<file path="config.mk">
export PLATFORM = asap7
export DESIGN_NAME = dec_skid
export DESIGN_NICKNAME = d
export VERILOG_FILES = /design/src/rtl/dec_skid.sv
export SDC_FILE = /design/constraint.sdc
export NUM_CORES = 1
export LEC_CHECK = 0
export ABC_AREA = 1
export BUFFER_PORTS_ARGS = -buffer_cell BUFx2_ASAP7_75t_R
export CORE_MARGIN = 1
export CORE_UTILIZATION = 47
export CORNER = TC
export DETAILED_ROUTE_END_ITERATION = 8
export PLACE_DENSITY = 0.71
export SYNTH_ARGS = -nofsm -noshare
export SYNTH_HDL_FRONTEND = slang
export SYNTH_SLANG_ARGS = --single-unit
</file>
<file path="constraint.sdc">
# times in ps, capacitances in fF
create_clock -name clk -period 250 [get_ports clk]
set_input_delay 37.5 -clock clk [delete_from_list [all_inputs] [get_ports clk]]
set_output_delay 37.5 -clock clk [all_outputs]
set_load 10 [all_outputs]
</file>
<file path="src/rtl/dec_skid.sv">
// rtl/dec_skid.sv - registered binary-to-one-hot decoder with a 2-entry skid buffer
// Decode happens at the input; OUT and SKD hold {err, one-hot} so outputs come straight from flops.
module dec_skid #(
  parameter int W = 8,
  localparam int IW = $clog2(W)
) (
  input  logic          clk,
  input  logic          rst,
  input  logic          i_valid,
  input  logic [IW-1:0] i_x,
  output logic          o_ready,
  output logic          o_valid,
  output logic [W-1:0]  o_y,
  output logic          o_err,
  input  logic          i_ready,
  output logic [1:0]    o_count
);

  typedef enum logic [1:0] {EMPTY, ONE, FULL} state_t;

  localparam logic [IW:0] W_ENC = (IW+1)'(W);

  state_t     state_q, state_d;
  logic [W:0] out_q, out_d;
  logic [W:0] skd_q, skd_d;
  logic       valid_q, valid_d;
  logic       ready_q, ready_d;
  logic [1:0] count_q, count_d;
  logic       in_acc, out_acc;
  logic [W:0] dec;

  function automatic logic [W:0] decode(input logic [IW-1:0] idx);
    logic [W:0] r;
    r = '0;
    for (int k = 0; k < W; k++) begin
      r[k] = ({1'b0, idx} == (IW+1)'(k));
    end
    r[W] = ({1'b0, idx} >= W_ENC);
    return r;
  endfunction

  always_comb begin
    in_acc  = i_valid & ready_q;
    out_acc = valid_q & i_ready;
    dec     = decode(i_x);
    state_d = state_q;
    out_d   = out_q;
    skd_d   = skd_q;
    case (state_q)
      EMPTY: begin
        if (in_acc) begin
          out_d   = dec;
          state_d = ONE;
        end
      end
      ONE: begin
        if (in_acc && !out_acc) begin
          skd_d   = dec;
          state_d = FULL;
        end else if (in_acc && out_acc) begin
          out_d = dec;
        end else if (out_acc) begin
          state_d = EMPTY;
        end
      end
      FULL: begin
        // Ready is low here, so only a pop can happen.
        if (out_acc) begin
          out_d   = skd_q;
          state_d = ONE;
        end
      end
      default: state_d = EMPTY;
    endcase
    valid_d = (state_d != EMPTY);
    ready_d = (state_d != FULL);
    count_d = (state_d == FULL) ? 2'd2 : (state_d == ONE) ? 2'd1 : 2'd0;
  end

  always_ff @(posedge clk or posedge rst) begin
    if (rst) begin
      state_q <= EMPTY;
      out_q   <= '0;
      skd_q   <= '0;
      valid_q <= 1'b0;
      ready_q <= 1'b1;
      count_q <= 2'd0;
    end else begin
      state_q <= state_d;
      out_q   <= out_d;
      skd_q   <= skd_d;
      valid_q <= valid_d;
      ready_q <= ready_d;
      count_q <= count_d;
    end
  end

  assign o_valid = valid_q;
  assign o_ready = ready_q;
  assign o_count = count_q;
  assign o_y     = out_q[W-1:0];
  assign o_err   = out_q[W];

endmodule

</file>
<file path="asap7_excerpts/config.mk">
# From asap7/config.mk (excerpt)
# A value set with ?= is a default, which the design's own settings replace.
export DONT_USE_CELLS          = *x1p*_ASAP7* *xp*_ASAP7*
export DONT_USE_CELLS          += SDF* ICG*
export IO_PLACER_H             ?= M4
export IO_PLACER_V             ?= M5
export PLACE_DENSITY ?= 0.60
export MIN_ROUTING_LAYER       ?= M2
export MIN_CLK_ROUTING_LAYER   ?= M4
export MAX_ROUTING_LAYER       ?= M7
</file>
<file path="asap7_excerpts/tech.lef">
# From asap7/lef/asap7_tech_1x_201209.lef (excerpt)
LAYER M2
  TYPE ROUTING ;
  DIRECTION HORIZONTAL ;
  WIDTH 0.018 ;
  PITCH 0.045 0.036 ;
END M2
LAYER M3
  TYPE ROUTING ;
  DIRECTION VERTICAL ;
  PITCH 0.036 ;
  WIDTH 0.018 ;
END M3
LAYER M4
  TYPE ROUTING ;
  DIRECTION HORIZONTAL ;
  PITCH 0.048 ;
  WIDTH 0.024 ;
END M4
LAYER M5
  TYPE ROUTING ;
  DIRECTION VERTICAL ;
  PITCH 0.048 ;
  WIDTH 0.024 ;
END M5
LAYER M6
  TYPE ROUTING ;
  DIRECTION HORIZONTAL ;
  PITCH 0.064 ;
  WIDTH 0.032 ;
END M6
LAYER M7
  TYPE ROUTING ;
  DIRECTION VERTICAL ;
  PITCH 0.064 ;
  WIDTH 0.032 ;
  TYPE ROUTING ;
  DIRECTION VERTICAL ;
END M7
# From asap7/lef/asap7sc7p5t_28_R_1x_220121a.lef (excerpt)
SITE asap7sc7p5t
  CLASS CORE ;
  SIZE 0.054 BY 0.270 ;
END asap7sc7p5t
</file>
<file path="asap7_excerpts/setRC.tcl">
# From asap7/setRC.tcl (excerpt)
# Resistance in kohm and capacitance in fF, per um of wire. Final timing uses extracted values instead.
set_layer_rc -layer M2 -resistance 4.62311E-02 -capacitance 1.84542E-01
set_layer_rc -layer M3 -resistance 3.63251E-02 -capacitance 1.53955E-01
set_layer_rc -layer M4 -resistance 2.03083E-02 -capacitance 1.89434E-01
set_layer_rc -layer M5 -resistance 1.93005E-02 -capacitance 1.71593E-01
set_layer_rc -layer M6 -resistance 1.18619E-02 -capacitance 1.76146E-01
set_layer_rc -layer M7 -resistance 1.25311E-02 -capacitance 1.47030E-01
set_wire_rc -signal -resistance 3.23151E-02 -capacitance 1.73323E-01
set_wire_rc -clock -resistance 5.13971E-02 -capacitance 1.44549E-01
</file>
<file path="asap7_excerpts/cells.lib">
/* An excerpt, not the whole library; the values are those that the flow read. Cells: for some kinds
   of gate, the type with the most total area after synthesis of the first run. Some cells of the
   worst setup path after layout of the first run are included. Delay tables are given for some arcs
   of that path. All files have the units and conditions of the first. Everything else is left out.
   */
/* asap7/lib/NLDM/asap7sc7p5t_AO_RVT_TT_nldm_211120.lib.gz */
library (asap7sc7p5t_AO_RVT_TT_nldm_211120) {
  delay_model : table_lookup;
  capacitive_load_unit (1,ff);
  leakage_power_unit : "1pW";
  time_unit : "1ps";
  voltage_unit : "1V";
  nom_temperature : 25;
  nom_voltage : 0.7;
  operating_conditions (PVT_0P7V_25C) {
    process : 1;
    temperature : 25;
    voltage : 0.7;
  }
  cell (AOI21x1_ASAP7_75t_R) {
    area : 0.11664;
    leakage_power () {
      value : 126.959;
    }
    pin (Y) {
      direction : output;
      function : "(!A1 * !B) + (!A2 * !B)";
    }
    pin (A1) {
      direction : input;
      capacitance : 1.11252;
      rise_capacitance : 1.09883;
      fall_capacitance : 1.11252;
    }
    pin (A2) {
      direction : input;
      capacitance : 0.963289;
      rise_capacitance : 0.963289;
      fall_capacitance : 0.962465;
    }
    pin (B) {
      direction : input;
      capacitance : 1.13437;
      rise_capacitance : 1.13437;
      fall_capacitance : 1.1324;
    }
  }
}
/* asap7/lib/NLDM/asap7sc7p5t_INVBUF_RVT_TT_nldm_220122.lib.gz */
library (asap7sc7p5t_INVBUF_RVT_TT_nldm_211120) {
  lu_table_template (delay_template_7x7_x1) {
    variable_1 : input_net_transition;
    variable_2 : total_output_net_capacitance;
  }
  cell (BUFx2_ASAP7_75t_R) {
    area : 0.0729;
    pin (Y) {
      direction : output;
      function : "A";
      timing () {
        related_pin : "A";
        timing_sense : positive_unate;
        timing_type : combinational;
        cell_rise (delay_template_7x7_x1) {
          index_1 ("5, 10, 20, 40, 80, 160, 320");
          index_2 ("1.44, 2.88, 5.76, 11.52, 23.04, 46.08, 92.16");
          values ( \
            "17.1391, 20.4947, 26.5415, 38.1179, 60.9729, 106.576, 197.685", \
            "18.9382, 22.2233, 28.3809, 39.8884, 62.7182, 108.327, 199.436", \
            "22.2077, 25.515, 31.5351, 43.0399, 65.9169, 111.526, 202.637", \
            "27.6291, 31.04, 37.1229, 48.6769, 71.4952, 117.088, 208.215", \
            "34.9755, 38.488, 44.615, 56.2311, 79.1033, 124.755, 215.846", \
            "44.65, 48.4698, 54.6971, 66.3408, 89.2373, 135.164, 226.117", \
            "56.8816, 61.3067, 67.9985, 79.7046, 102.412, 148.057, 239.265" \
          );
        }
      }
    }
    pin (A) {
      direction : input;
      capacitance : 0.534279;
      rise_capacitance : 0.534279;
      fall_capacitance : 0.53423;
    }
  }
  cell (INVx1_ASAP7_75t_R) {
    area : 0.04374;
    leakage_power () {
      value : 51.1588;
    }
    pin (Y) {
      direction : output;
      function : "!A";
    }
    pin (A) {
      direction : input;
      capacitance : 0.619928;
      rise_capacitance : 0.619928;
      fall_capacitance : 0.619647;
    }
  }
  cell (INVx3_ASAP7_75t_R) {
    area : 0.0729;
    pin (Y) {
      direction : output;
      function : "!A";
      timing () {
        related_pin : "A";
        timing_sense : negative_unate;
        timing_type : combinational;
        cell_rise (delay_template_7x7_x1) {
          index_1 ("5, 10, 20, 40, 80, 160, 320");
          index_2 ("1.44, 2.88, 5.76, 11.52, 23.04, 46.08, 92.16");
          values ( \
            "5.67439, 7.67368, 11.4875, 19.1466, 34.3457, 64.7798, 125.608", \
            "7.34111, 9.49277, 13.3293, 20.9663, 36.239, 66.6244, 127.381", \
            "9.74644, 12.6132, 17.0909, 24.6852, 39.9343, 70.3694, 131.102", \
            "12.9711, 17.0825, 23.2044, 32.3012, 47.6313, 77.7937, 138.528", \
            "17.4145, 23.0968, 31.5099, 44.1466, 62.6598, 93.1157, 153.597", \
            "23.4806, 31.1677, 43.0006, 60.4669, 86.3194, 123.729, 184.515", \
            "31.9777, 42.3692, 58.5089, 82.7628, 118.345, 170.344, 244.917" \
          );
        }
      }
    }
    pin (A) {
      direction : input;
      capacitance : 1.76686;
      rise_capacitance : 1.76574;
      fall_capacitance : 1.76686;
    }
  }
}
/* asap7/lib/NLDM/asap7sc7p5t_OA_RVT_TT_nldm_211120.lib.gz */
library (asap7sc7p5t_OA_RVT_TT_nldm_211120) {
  cell (OAI21x1_ASAP7_75t_R) {
    area : 0.11664;
    leakage_power () {
      value : 140.085;
    }
    pin (Y) {
      direction : output;
      function : "(!A1 * !A2) + (!B)";
    }
    pin (A1) {
      direction : input;
      capacitance : 1.1124;
      rise_capacitance : 1.1124;
      fall_capacitance : 1.09705;
    }
    pin (A2) {
      direction : input;
      capacitance : 0.952497;
      rise_capacitance : 0.952497;
      fall_capacitance : 0.952422;
    }
    pin (B) {
      direction : input;
      capacitance : 1.25069;
      rise_capacitance : 1.24855;
      fall_capacitance : 1.25069;
    }
  }
}
/* asap7/lib/NLDM/asap7sc7p5t_SEQ_RVT_TT_nldm_220123.lib */
library (asap7sc7p5t_SEQ_RVT_TT_nldm_220123) {
  lu_table_template (delay_template_7x7) {
    variable_1 : input_net_transition;
    variable_2 : total_output_net_capacitance;
  }
  cell (DFFASRHQNx1_ASAP7_75t_R) {
    area : 0.37908;
    leakage_power () {
      value : 288.555;
    }
    pin (QN) {
      direction : output;
      function : "IQN";
      timing () {
        related_pin : "CLK";
        timing_sense : non_unate;
        timing_type : rising_edge;
        cell_fall (delay_template_7x7) {
          index_1 ("5, 10, 20, 40, 80, 160, 320");
          index_2 ("0.72, 1.44, 2.88, 5.76, 11.52, 23.04, 46.08");
          values ( \
            "52.3163, 58.133, 67.2161, 80.6453, 102.26, 141.037, 216.121", \
            "54.0278, 59.8579, 68.9454, 82.3745, 103.994, 142.767, 217.848", \
            "57.3852, 63.2169, 72.3062, 85.7377, 107.359, 146.133, 221.215", \
            "63.0432, 68.8819, 77.9739, 91.4094, 113.046, 151.79, 226.828", \
            "71.2421, 77.1001, 86.1947, 99.6339, 121.274, 160.028, 235.072", \
            "82.509, 88.3227, 97.4044, 110.844, 132.466, 171.227, 246.26", \
            "97.6352, 103.419, 112.47, 125.896, 147.549, 186.348, 261.403" \
          );
        }
      }
    }
    pin (CLK) {
      direction : input;
      capacitance : 0.462899;
      rise_capacitance : 0.462899;
      fall_capacitance : 0.461096;
    }
    pin (D) {
      direction : input;
      capacitance : 0.561679;
      rise_capacitance : 0.561679;
      fall_capacitance : 0.558755;
    }
    pin (RESETN) {
      direction : input;
      capacitance : 0.73979;
      rise_capacitance : 0.73979;
      fall_capacitance : 0.737324;
    }
    pin (SETN) {
      direction : input;
      capacitance : 1.07945;
      rise_capacitance : 1.07724;
      fall_capacitance : 1.07945;
    }
    ff (IQN,IQNN) {
      clear : "!SETN";
      clocked_on : "CLK";
      next_state : "!D";
      preset : "!RESETN";
    }
  }
}
</file>
Yosys cells after proc, flatten, opt, wreduce, memory -nomap -nowiden. Index checks and enable logic that the tools add are counted.

Add/sub/neg operators: 0. Multiply operators: 0. Divide/modulo/power cells: 0. Order comparisons: 0. Equality and inequality tests: 16. Shift operators: 0. Mux-type cells: 13. Bitwise logic cells: 2. Reductions and logical operators: 9.

Operators by type and width (number): $mux 9 (4); $pmux 9 s3 (1); $eq 3x3->1 const B (4); $mux 2 (6); $ne 2x2->1 const B (5); $eq 3x2->1 const B (2); $pmux 2 s3 (1); $reduce_and 5->1 (1); $eq 2x1->1 const B (2); $eq 2x2->1 const B (2); $eq 3x1->1 const B (1); $logic_not 3->1 (1); $reduce_bool 3->1 (1); $and 1x1->1 (2); $logic_and 1x1->1 (2); $logic_not 2->1 (1); $reduce_and 2->1 (1); $reduce_bool 2->1 (1); $logic_not 1->1 (1); $mux 1 (1).

Bits in registers: 23. Bits in latches: 0. Bits in writable memories: 0. Memory bits (read-only): 0. Bits of input ports: 7. Memories kept: 0.

Logic depth before layout (Yosys ltp). Gate-level depths: netlist of the first run.

Depth after elaboration: 8. Gate-level depth with buffers: 7. Mapped depth without buffers: 7.

Worst setup path after synthesis of the first run. No wires, ideal clock.

Kind: reg2reg. Start point: reg ready_q (netlist: o_ready). End point: reg out_q[0]. Data arrival time: 230.0 ps. Required time: 223.4 ps. Setup slack: -6.6 ps. Stages on the path, launching flop included: 5. Path buffers: 0. Period minus slack after synthesis: 256.6 ps. Cells stage by stage: DFFASRHQNx1 INVx1 AND3x1 OAI21x1 OAI21x1.

Word-level cells in the longest chain between the ends: 4. Elaborated cells between the ends (all ways): 7. Those cells by class: eq/ne (3); bitwise (1); reduce/logical (3).

RTL lines: from (decl) (line 27) `logic ready_q, ready_d;`; from (signal assigned) (line 93) `ready_q <= ready_d;`; $and 1x1->1 (*) (line 43) `in_acc = i_valid & ready_q;`; $logic_and 1x1->1 (on tied branches) (line 60, 57); $ne 2x2->1 (no line); $reduce_and 5->1 (no line) (*); to (signal assigned) (line 90) `out_q <= out_d;`; to (decl) (line 24) `logic [W:0] out_q, out_d;`.

Mark *: on every way between the ends. The rest lies on a longest branch, timed or not. A chain may end at the register's enable or synchronous reset.

Worst setup path in the final report of the first run.
Start point: reg count_q[0] (netlist: o_count[0]). End point: out o_count[0].

RTL lines: from (decl) (line 28) `logic [1:0] count_q, count_d;`; from (signal assigned) (line 94) `count_q <= count_d;`; to (decl) (line 16) `output logic [1:0] o_count`.

No word-level cell between the ends.

Use of the excerpt's cells after synthesis of the first run.
Cells by type: DFFASRHQNx1 (number 20, total area 7.582 sq um); OAI21x1 (number 35, total area 4.082 sq um); INVx1 (number 31, total area 1.356 sq um); AOI21x1 (number 8, total area 0.933 sq um); BUFx2 (number 3, total area 0.219 sq um); INVx3 (number 1, total area 0.073 sq um); other types (15) (number 38, total area 3.776 sq um); all cells (number 136, total area 18.021 sq um).

Worst setup path after layout of the first run, arc by arc. Extracted parasitics: loads include the wires, and delays are computed at the effective capacitance, not at the whole load.

Kind: reg2out. Launch clock arrival: 46.0 ps.

Arc by arc: DFFASRHQNx1 (pins CLK->QN, transitions rise->fall, wire delay to the input 0.0 ps, slew at the input 32.7 ps, load 4.50 fF, arc delay 83.1 ps, arrival at the output 129.1 ps); INVx3 (pins A->Y, transitions fall->rise, wire delay to the input 0.6 ps, slew at the input 51.4 ps, load 5.11 fF, arc delay 23.7 ps, arrival at the output 153.4 ps); BUFx2 (pins A->Y, transitions rise->rise, wire delay to the input 0.6 ps, slew at the input 29.0 ps, load 10.11 fF, arc delay 42.2 ps, arrival at the output 196.1 ps).

Data arrival time: 197.1 ps. Required time: 212.5 ps. Setup slack: 15.4 ps.

==> impl_metrics.csv, run 1 <==
group,metric,value,unit
cells_and_area,nNetsFinal,183,
floorplanning,die_w,8.19,um
route,wirelength,297,um
logic_synthesis,synth_area,18.0,um2
worst_setup_path,arrival,197,ps
worst_setup_path,cpPeakStageDelay,83,ps
logic_synthesis,yosysSeqAreaShare,42.1,%
worst_setup_path,start_kind,"flip-flop",
grt,grt_usage,5.94,%
route,drc,0,
worst_setup_path,r2r_end,"out_q[3]",
logic_synthesis,synth.distinct_cells,21,
cts,clock-root-buffer,"BUFx2",
worst_setup_path,crit_chain,"INVx3 > BUFx2",
cts,clk_latency,46,ps
worst_setup_path,endpoint_kind,"output port",
pwr,totalPowerFinal,0.621,mW
cells_and_area,num-fill-cells,205,
flow_run,maxCapViolCount,0,
logic_synthesis,ys_warn_count,1,
sta,rsz0062_at_grt,"false",
logic_synthesis,ys_seq_elements,20,
floorplanning,start_util,49.3,%
pwr,p_leak,14.4,nW
grt,grt.overflow.total,0,
sta,fin_crit,235,ps
route,first_pass_iters,2,
route,ant_nets,0,
logic_synthesis,synthCells,136,
cells_and_area,syn_to_final_growth,19.9,%
cts,cts_buffers,3,
worst_setup_path,cp.required,213,ps
cts,cts_hold_buf,0,
worst_setup_path,reg2reg_slack,23,ps
logic_synthesis,yosys-top-cells-area,"DFFASRHQNx1, OAI21x1, INVx1",
route,dr.first_iter.drc_count,8,
pwr,power_density,28700,nW/um2
worst_setup_path,critPathBufInv,2,
sta,post-route-period-util,93.9,%
floorplanning,row_count,22,
grt,grt_pass1_vias,1199,
sta,finalSetupViolCount,0,
floorplanning,die_area,67.1,um2
sta,tightestPinTransition,116,ps
worst_setup_path,path_max_fanout,4,
cts,path_clk_slew,33,ps
sta,skew,3.44,ps
placed_design,io_buffers,18,
cts,cts_tree,"done",
logic_synthesis,synthArstFlopShare,100,%
logic_synthesis,yosysTopAreaCell,"DFFASRHQNx1",
cells_and_area,utilization,59.1,%
worst_setup_path,crit_type,"reg2out",
cts,clock_sinks,20,
sta,fmax,4.26,GHz
status,status,"completed",
floorplanning,die_y,8.19,um
logic_synthesis,synth_common_cells,"OAI21x1, INVx1, DFFASRHQNx1",
worst_setup_path,r2r_start,"o_valid",
grt,grt_pass1_wl,512,um
placed_design,place_congestion,0.472,
logic_synthesis,ys.flop_type,"DFFASRHQNx1",
cells_and_area,antenna_cells,0,
cells_and_area,drive_gt1_share,22.3,%
sta,slew_violations,0,
sta,finalSetupTns,0,ps
worst_setup_path,critPathTopFamily,"flip-flops",
route,wire_per_inst,1.36,um
floorplanning,ioPinCount,20,
cts,htreeDepth,1,
route,vias,1238,
logic_synthesis,netlist.area_leader.share,42.1,%
logic_synthesis,synth.most_common_cell,"OAI21x1",
hold_path,worst_hold_path_type,"in2async",
logic_synthesis,syn_avg_cell_area,0.133,um2
worst_setup_path,reg2reg_depth,5,
worst_setup_path,worstSetupEndpoint,"o_count[0]",
placed_design,hpwlAfterDp,244,um
cts,postCtsSetupBuffers,0,
sta,finalHoldViolCount,0,
route,via_per_inst,5.65,
worst_setup_path,startpoint,"o_count[0]",
worst_setup_path,crit_cells,2,
pwr,peakVddDrop,8940,uV
floorplanning,core_area,36.6,um2
cts,cts-resized-gates,0,
sta,slew_headroom,63.7,%
grt,grt_max_degree,18,
cts,clk_path_buf_depth,2,
worst_setup_path,crit_slowest_cell,"DFFASRHQNx1",
==> per-layer routing <==
metal	share of wire [%]	wire, um	global-route usage (%)
M5	4.4	13	2.13
M2	37	109	12.3
M6	0	0	0
M4	7.1	21	1.84
M3	51	152	12.7
M7	0	0	0
==> stage by stage <==
step / cell area, um2 / hold WS (ps) / std cells / setup WS [ps]
floorplan: 18.9 / 56.8 / 155 / 1.41
global placement: 21.2 / 62.8 / 215 / 31.5
detailed placement: 21.2 / 63.5 / 215 / 25.8
CTS: 21.6 / 6.07 / 219 / 13.7
global route: 21.6 / 4.31 / 219 / 8.51
finish: 21.6 / 5.74 / 219 / 15.4
==> report_power, final <==
part           internal, mW  switching (mW)
clock network        0.0258          0.0280
logic                0.0943           0.289
registers             0.150          0.0329
==> cells in the final DEF, fill, tap and decap left out <==
| cell type | Yosys | layout |
|---|---|---|
| NOR2x1 | 9 | 9 |
| AND3x1 | 9 | 9 |
| DFFASRHQNx1 | 20 | 20 |
| BUFx6f | 0 | 1 |
| BUFx3 | 1 | 2 |
| BUFx8 | 0 | 1 |
| INVx3 | 1 | 1 |
| AOI22x1 | 1 | 1 |
| OR3x1 | 1 | 1 |
| INVx4 | 2 | 2 |
| AOI21x1 | 8 | 8 |
| INVx1 | 31 | 30 |
| TIELOx1 | 1 | 1 |
| NAND2x2 | 5 | 5 |
| BUFx2 | 3 | 21 |
| OAI21x1 | 35 | 35 |
| NOR2x2 | 1 | 1 |
| NAND2x1 | 2 | 2 |
| TIEHIx1 | 1 | 20 |
| AND2x2 | 1 | 1 |
| INVx2 | 2 | 3 |
| OA21x2 | 1 | 1 |
==> worst min path at each step <==
stage,startpoint,end,slack [ps]
2_1_floorplan,rst,o_count[0],57
3_3_place_gp,rst,o_count[0],63
3_5_place_dp,rst,o_count[0],64
4_1_cts,rst,o_count[0],6
5_1_grt,rst,o_count[0],4
6_report,rst,o_count[0],6
==> layout make-up <==
cell class	instances	area (um2)	share of cell area (%)
clock buffer	4	0.394	1.82
inverter	36	1.74	8.03
multi-input combinational	73	8.06	37.3
sequential	20	7.58	35.1
tap	44	1.28	5.94
tie	21	0.919	4.25
timing repair buffer	21	1.63	7.56
==> cells by family (layout without fill, tap and decap cells) <==
kind of cell / Yosys count / in the layout / share of synthesized area [%]
compound gates: 45 / 45 / 29.2
flops: 20 / 20 / 42.1
buf+inv: 41 / 61 / 12.7
other cells: 2 / 21 / 0.485
simple gates: 28 / 28 / 15.5
==> flip-flops by register name (all words and copies together) (netlist names) <==
register	count
out_q	8
o_ready	1
o_valid	1
skd_q	8
o_count	2
Power figures use the tool's default switching activity.
==> run 2: changes to the inputs <==
==> constraint.sdc (replaced) <==
# times in ps, capacitances in fF
create_clock -name clk -period 250 [get_ports clk]
set_input_delay 37.5 -clock clk [delete_from_list [all_inputs] [get_ports clk]]
set_output_delay 37.5 -clock clk [all_outputs]
set_load 5 [all_outputs]
==> impl_metrics.csv, run 2 (synthesis gave the netlist of run 1 again) <==
group,metric,value,unit
status,status,"completed",
route,wire_per_inst,1.34,um
route,first_pass_iters,2,
cts,cts_hold_buf,0,
sta,skew,3.96,ps
worst_setup_path,crit_type,"reg2reg",
cts,cts-resized-gates,0,
worst_setup_path,path_max_fanout,9,
worst_setup_path,reg2reg_depth,7,
worst_setup_path,worstSetupEndpoint,"o_ready",
sta,finalSetupTns,0,ps
cts,cts_buffers,3,
floorplanning,start_util,49.3,%
flow_run,maxCapViolCount,0,
cts,postCtsSetupBuffers,0,
pwr,peakVddDrop,8340,uV
route,ant_nets,0,
floorplanning,die_w,8.19,um
route,vias,1179,
cells_and_area,drive_gt1_share,21.3,%
worst_setup_path,startpoint,"o_valid",
cts,clk_latency,46,ps
worst_setup_path,endpoint_kind,"flip-flop",
floorplanning,row_count,22,
cells_and_area,nNetsFinal,183,
worst_setup_path,arrival,259,ps
cts,clock-root-buffer,"BUFx2",
route,via_per_inst,5.41,
route,dr.first_iter.drc_count,2,
worst_setup_path,reg2reg_slack,25,ps
placed_design,place_congestion,0.471,
grt,grt_pass1_vias,1142,
worst_setup_path,r2r_end,"o_ready",
sta,post-route-period-util,90.0,%
cts,clock_sinks,20,
floorplanning,die_area,67.1,um2
cells_and_area,final_common_cell,"OAI21x1",
route,drc,0,
worst_setup_path,cp.required,284,ps
placed_design,io_buffers,18,
cells_and_area,mostFrequentLayoutCells,"OAI21x1, INVx1, BUFx2",
sta,fmax,4.45,GHz
worst_setup_path,r2r_start,"o_valid",
pwr,p_leak,14.1,nW
cts,clk_path_buf_depth,2,
grt,grt.overflow.total,0,
cells_and_area,antenna_cells,0,
placed_design,hpwlAfterDp,245,um
cts,htreeDepth,1,
floorplanning,die_y,8.19,um
cts,path_clk_slew,33,ps
sta,slew_violations,0,
sta,rsz0062_at_grt,"false",
floorplanning,core_area,36.6,um2
worst_setup_path,start_kind,"flip-flop",
sta,tightestPinTransition,115,ps
cts,cts_tree,"done",
sta,slew_headroom,64.1,%
sta,finalSetupViolCount,0,
pwr,power_density,25700,nW/um2
grt,grt_max_degree,18,
grt,grt_usage,5.91,%
sta,finalHoldViolCount,0,
sta,fin_crit,225,ps
hold_path,worst_hold_path_type,"in2async",
route,wirelength,292,um
cells_and_area,syn_to_final_growth,18.9,%
floorplanning,ioPinCount,20,
grt,grt_pass1_wl,504,um
sta,hold_ws,8.39,ps
run 2: changes by cell type in the layout (fill, tap and decap cells not counted), sizes merged:
cell / before / now
BUF: 25 / 24
run 2: metal layers:
metal  vias to the layer above  share of wire [%]  routed length (um)  track usage, %
M4                          12                6.8                  20            2.09
M7                           -                  0                   0               0
M2                         648                 40                 118            13.9
M3                          43                 49                 142            11.1
M1                         476                  -                   -               -
M6                           0                  0                   0               0
M5                           0                3.4                  10            2.06
run 2: how the worst min path moves through the flow:
stage,from,endpoint,cells past startpoint
after CTS,rst,o_valid,2
final,rst,o_valid,2
after global placement,rst,o_valid,2
after global routing,rst,o_valid,2
after detailed placement,rst,o_valid,2
after floorplan,rst,o_count[0],1
run 2: power breakdown:
part | total (mW) | switching [mW] | internal (mW)
combinational | 0.329 | 0.235 | 0.0937
sequential | 0.182 | 0.0315 | 0.150
clock | 0.0400 | 0.0274 | 0.0126
total | 0.551 | 0.294 | 0.257
run 2: critical path, stage by stage (launching register included):
cell	delay [ps]
DFFASRHQNx1	79
INVx4	15
NAND2x2	14
NAND2x2	20
INVx2	16
NAND2x2	32
OAI21x1	25
INVx2	10
run 2: through the flow:
stage | setup WS [ps] | utilization, % | instances | power, mW | cell area [um2]
2_1_floorplan | 11.5 | - | 155 | 0.470 | 18.9
3_3_place_gp | 31.7 | 58.0 | 215 | 0.512 | 21.2
3_5_place_dp | 26.6 | 58.0 | 215 | 0.517 | 21.2
4_1_cts | 23.1 | 58.6 | 218 | 0.555 | 21.4
5_1_grt | 14.3 | 58.6 | 218 | 0.574 | 21.4
6_report | 25.0 | 58.6 | 218 | 0.551 | 21.4
run 2: layout make-up:
| type | count | area, um2 |
|---|---|---|
| tie | 21 | 0.919 |
| fill | 194 | 15.1 |
| clock buffer | 3 | 0.219 |
| multi-input combinational | 73 | 8.06 |
| tap | 44 | 1.28 |
| sequential | 20 | 7.58 |
| timing repair buffer | 21 | 1.63 |
| inverter | 36 | 1.72 |
==> run 3: changes to the inputs <==
--- a/config.mk
+++ b/config.mk
@@ -6,12 +6,13 @@
 export NUM_CORES = 1
 export LEC_CHECK = 0
 export ABC_AREA = 1
-export BUFFER_PORTS_ARGS = -buffer_cell BUFx2_ASAP7_75t_R
 export CORE_MARGIN = 1
 export CORE_UTILIZATION = 47
 export CORNER = TC
 export DETAILED_ROUTE_END_ITERATION = 8
-export PLACE_DENSITY = 0.71
+export DONT_BUFFER_PORTS = 1
+export PLACE_DENSITY = 0.66
+export SKIP_CTS_REPAIR_TIMING = 1
 export SYNTH_ARGS = -nofsm -noshare
 export SYNTH_HDL_FRONTEND = slang
 export SYNTH_SLANG_ARGS = --single-unit
==> impl_metrics.csv, run 3 (synthesis gave the netlist of run 1 again) <==
group,metric,value,unit
worst_setup_path,start_kind,"flip-flop",
floorplanning,row_count,22,
sta,skew,3.88,ps
cts,htreeDepth,1,
pwr,p_sw,0.289,mW
route,dr.first_iter.drc_count,30,
pwr,peakVddDrop,7930,uV
cts,path_clk_slew,34,ps
grt,grt_max_degree,12,
worst_setup_path,crit_chain,"INVx4 > NAND2x2 > NOR2x2 > OAI21x1 > OAI21x1",
cells_and_area,drive_gt1_share,15.4,%
route,via_per_inst,5.43,
cells_and_area,multi_input_area,8.06,um2
sta,slew_headroom,64.5,%
worst_setup_path,cp.required,277,ps
grt,grt_pass1_wl,486,um
pwr,p_clk_share,10.0,%
sta,finalHoldViolCount,0,
route,route.m3.wl,137,um
worst_setup_path,endpoint_kind,"flip-flop",
pwr,seqPwrFrac,33.2,%
placed_design,place_congestion,0.479,
sta,setup_ws,12.1,ps
cells_and_area,nNetsFinal,170,
pwr,p_leak,13.5,nW
worst_setup_path,cpPeakStageDelay,83,ps
route,m2_length,116,um
floorplanning,ioPinCount,20,
worst_setup_path,startpoint,"o_count[1]",
worst_setup_path,crit_slowest_cell,"DFFASRHQNx1",
hold_path,worst_hold_path_type,"in2async",
worst_setup_path,worstSetupEndpoint,"out_q[7]",
worst_setup_path,crit_cells,5,
cts,clock-root-buffer,"BUFx2",
route,drc,0,
worst_setup_path,critPathBufInv,1,
route,m4WireLength,25,um
floorplanning,die_w,8.19,um
worst_setup_path,reg2reg_slack,12,ps
worst_setup_path,path_max_fanout,9,
cts,cts_tree,"done",
pwr,power_density,26400,nW/um2
grt,grt_pass1_vias,1053,
floorplanning,die_area,67.1,um2
cells_and_area,utilization,56.8,%
worst_setup_path,crit_type,"reg2reg",
sta,rsz0062_at_grt,"false",
flow_run,maxCapViolCount,0,
cts,clk_path_buf_depth,2,
cts,clk_latency,47,ps
worst_setup_path,critPathMostFrequentCell,"OAI21x1",
sta,post-route-period-util,95.1,%
sta,fmax,4.20,GHz
placed_design,io_buffers,0,
sta,finalSetupViolCount,0,
route,ant_nets,0,
floorplanning,start_util,49.3,%
sta,tightestPinTransition,114,ps
status,status,"completed",
floorplanning,die_y,8.19,um
route,first_pass_iters,2,
cts,clock_sinks,20,
cts,cts_buffers,3,
sta,fin_crit,238,ps
route,wirelength,287,um
worst_setup_path,r2r_end,"out_q[7]",
cells_and_area,mostFrequentLayoutCells,"OAI21x1, INVx1, DFFASRHQNx1, TIEHIx1",
worst_setup_path,arrival,265,ps
floorplanning,core_area,36.6,um2
cells_and_area,seqCellArea,7.58,um2
pwr,p_int,0.260,mW
placed_design,pre_cts_slack,16.1,ps
route,wire_per_inst,1.39,um
placed_design,hpwlAfterDp,248,um
grt,grt_usage,5.77,%
cells_and_area,final_common_cell,"OAI21x1",
sta,slew_violations,0,
worst_setup_path,critPathTopFamily,"flip-flops",
cells_and_area,num-fill-cells,215,
worst_setup_path,r2r_start,"o_count[1]",
pwr,swShare,52.6,%
worst_setup_path,reg2reg_depth,5,
grt,grt.overflow.total,0,
cells_and_area,syn_to_final_growth,15.2,%
route,vias,1119,
sta,finalSetupTns,0,ps
cells_and_area,antenna_cells,0,
pwr,pwr-share-comb,56.9,%
==> run 3: routing by layer <==
layer	track usage (%)	vias up	share of wire (%)
M1	-	451	-
M2	12.5	604	40
M3	11.6	53	48
M4	2.21	11	8.7
M5	2.00	0	2.4
M6	0	0	0
M7	0	-	0
==> run 3: worst min-delay path by stage <==
stage | from | to | cells after the start
5_1_grt | rst | skd_q[5] | 2
3_3_place_gp | rst | skd_q[5] | 1
4_1_cts | rst | skd_q[5] | 1
3_5_place_dp | rst | skd_q[5] | 1
6_report | rst | skd_q[5] | 2
2_1_floorplan | rst | o_count[0] | 1
==> run 3: final cells by class <==
| class | instances | share of cell area [%] |
|---|---|---|
| Timing Repair Buffer | 8 | 3.86 |
| Multi-Input combinational cell | 73 | 38.8 |
| Tie cell | 21 | 4.42 |
| Sequential cell | 20 | 36.5 |
| Clock buffer | 4 | 1.90 |
| Inverter | 36 | 8.29 |
| Tap cell | 44 | 6.18 |
==> run 3: power by group through the flow <==
stage	Clock [mW]	Sequential [mW]	Combinational (mW)
floorplan	0	0.183	0.287
global placement	0	0.185	0.312
detailed placement	0	0.186	0.316
CTS	0.0558	0.182	0.316
global route	0.0585	0.184	0.327
finish	0.0547	0.182	0.312
==> run 3: stage by stage <==
step           std cells  hold slack (ps)  power (mW)  cell area [um2]
5_1_grt              206             2.41       0.570             20.8
6_report             206             1.98       0.548             20.8
3_3_place_gp         201             42.8       0.497             20.3
2_1_floorplan        155             56.8       0.470             18.9
3_5_place_dp         201             42.7       0.502             20.3
4_1_cts              205            -15.1       0.554             20.7
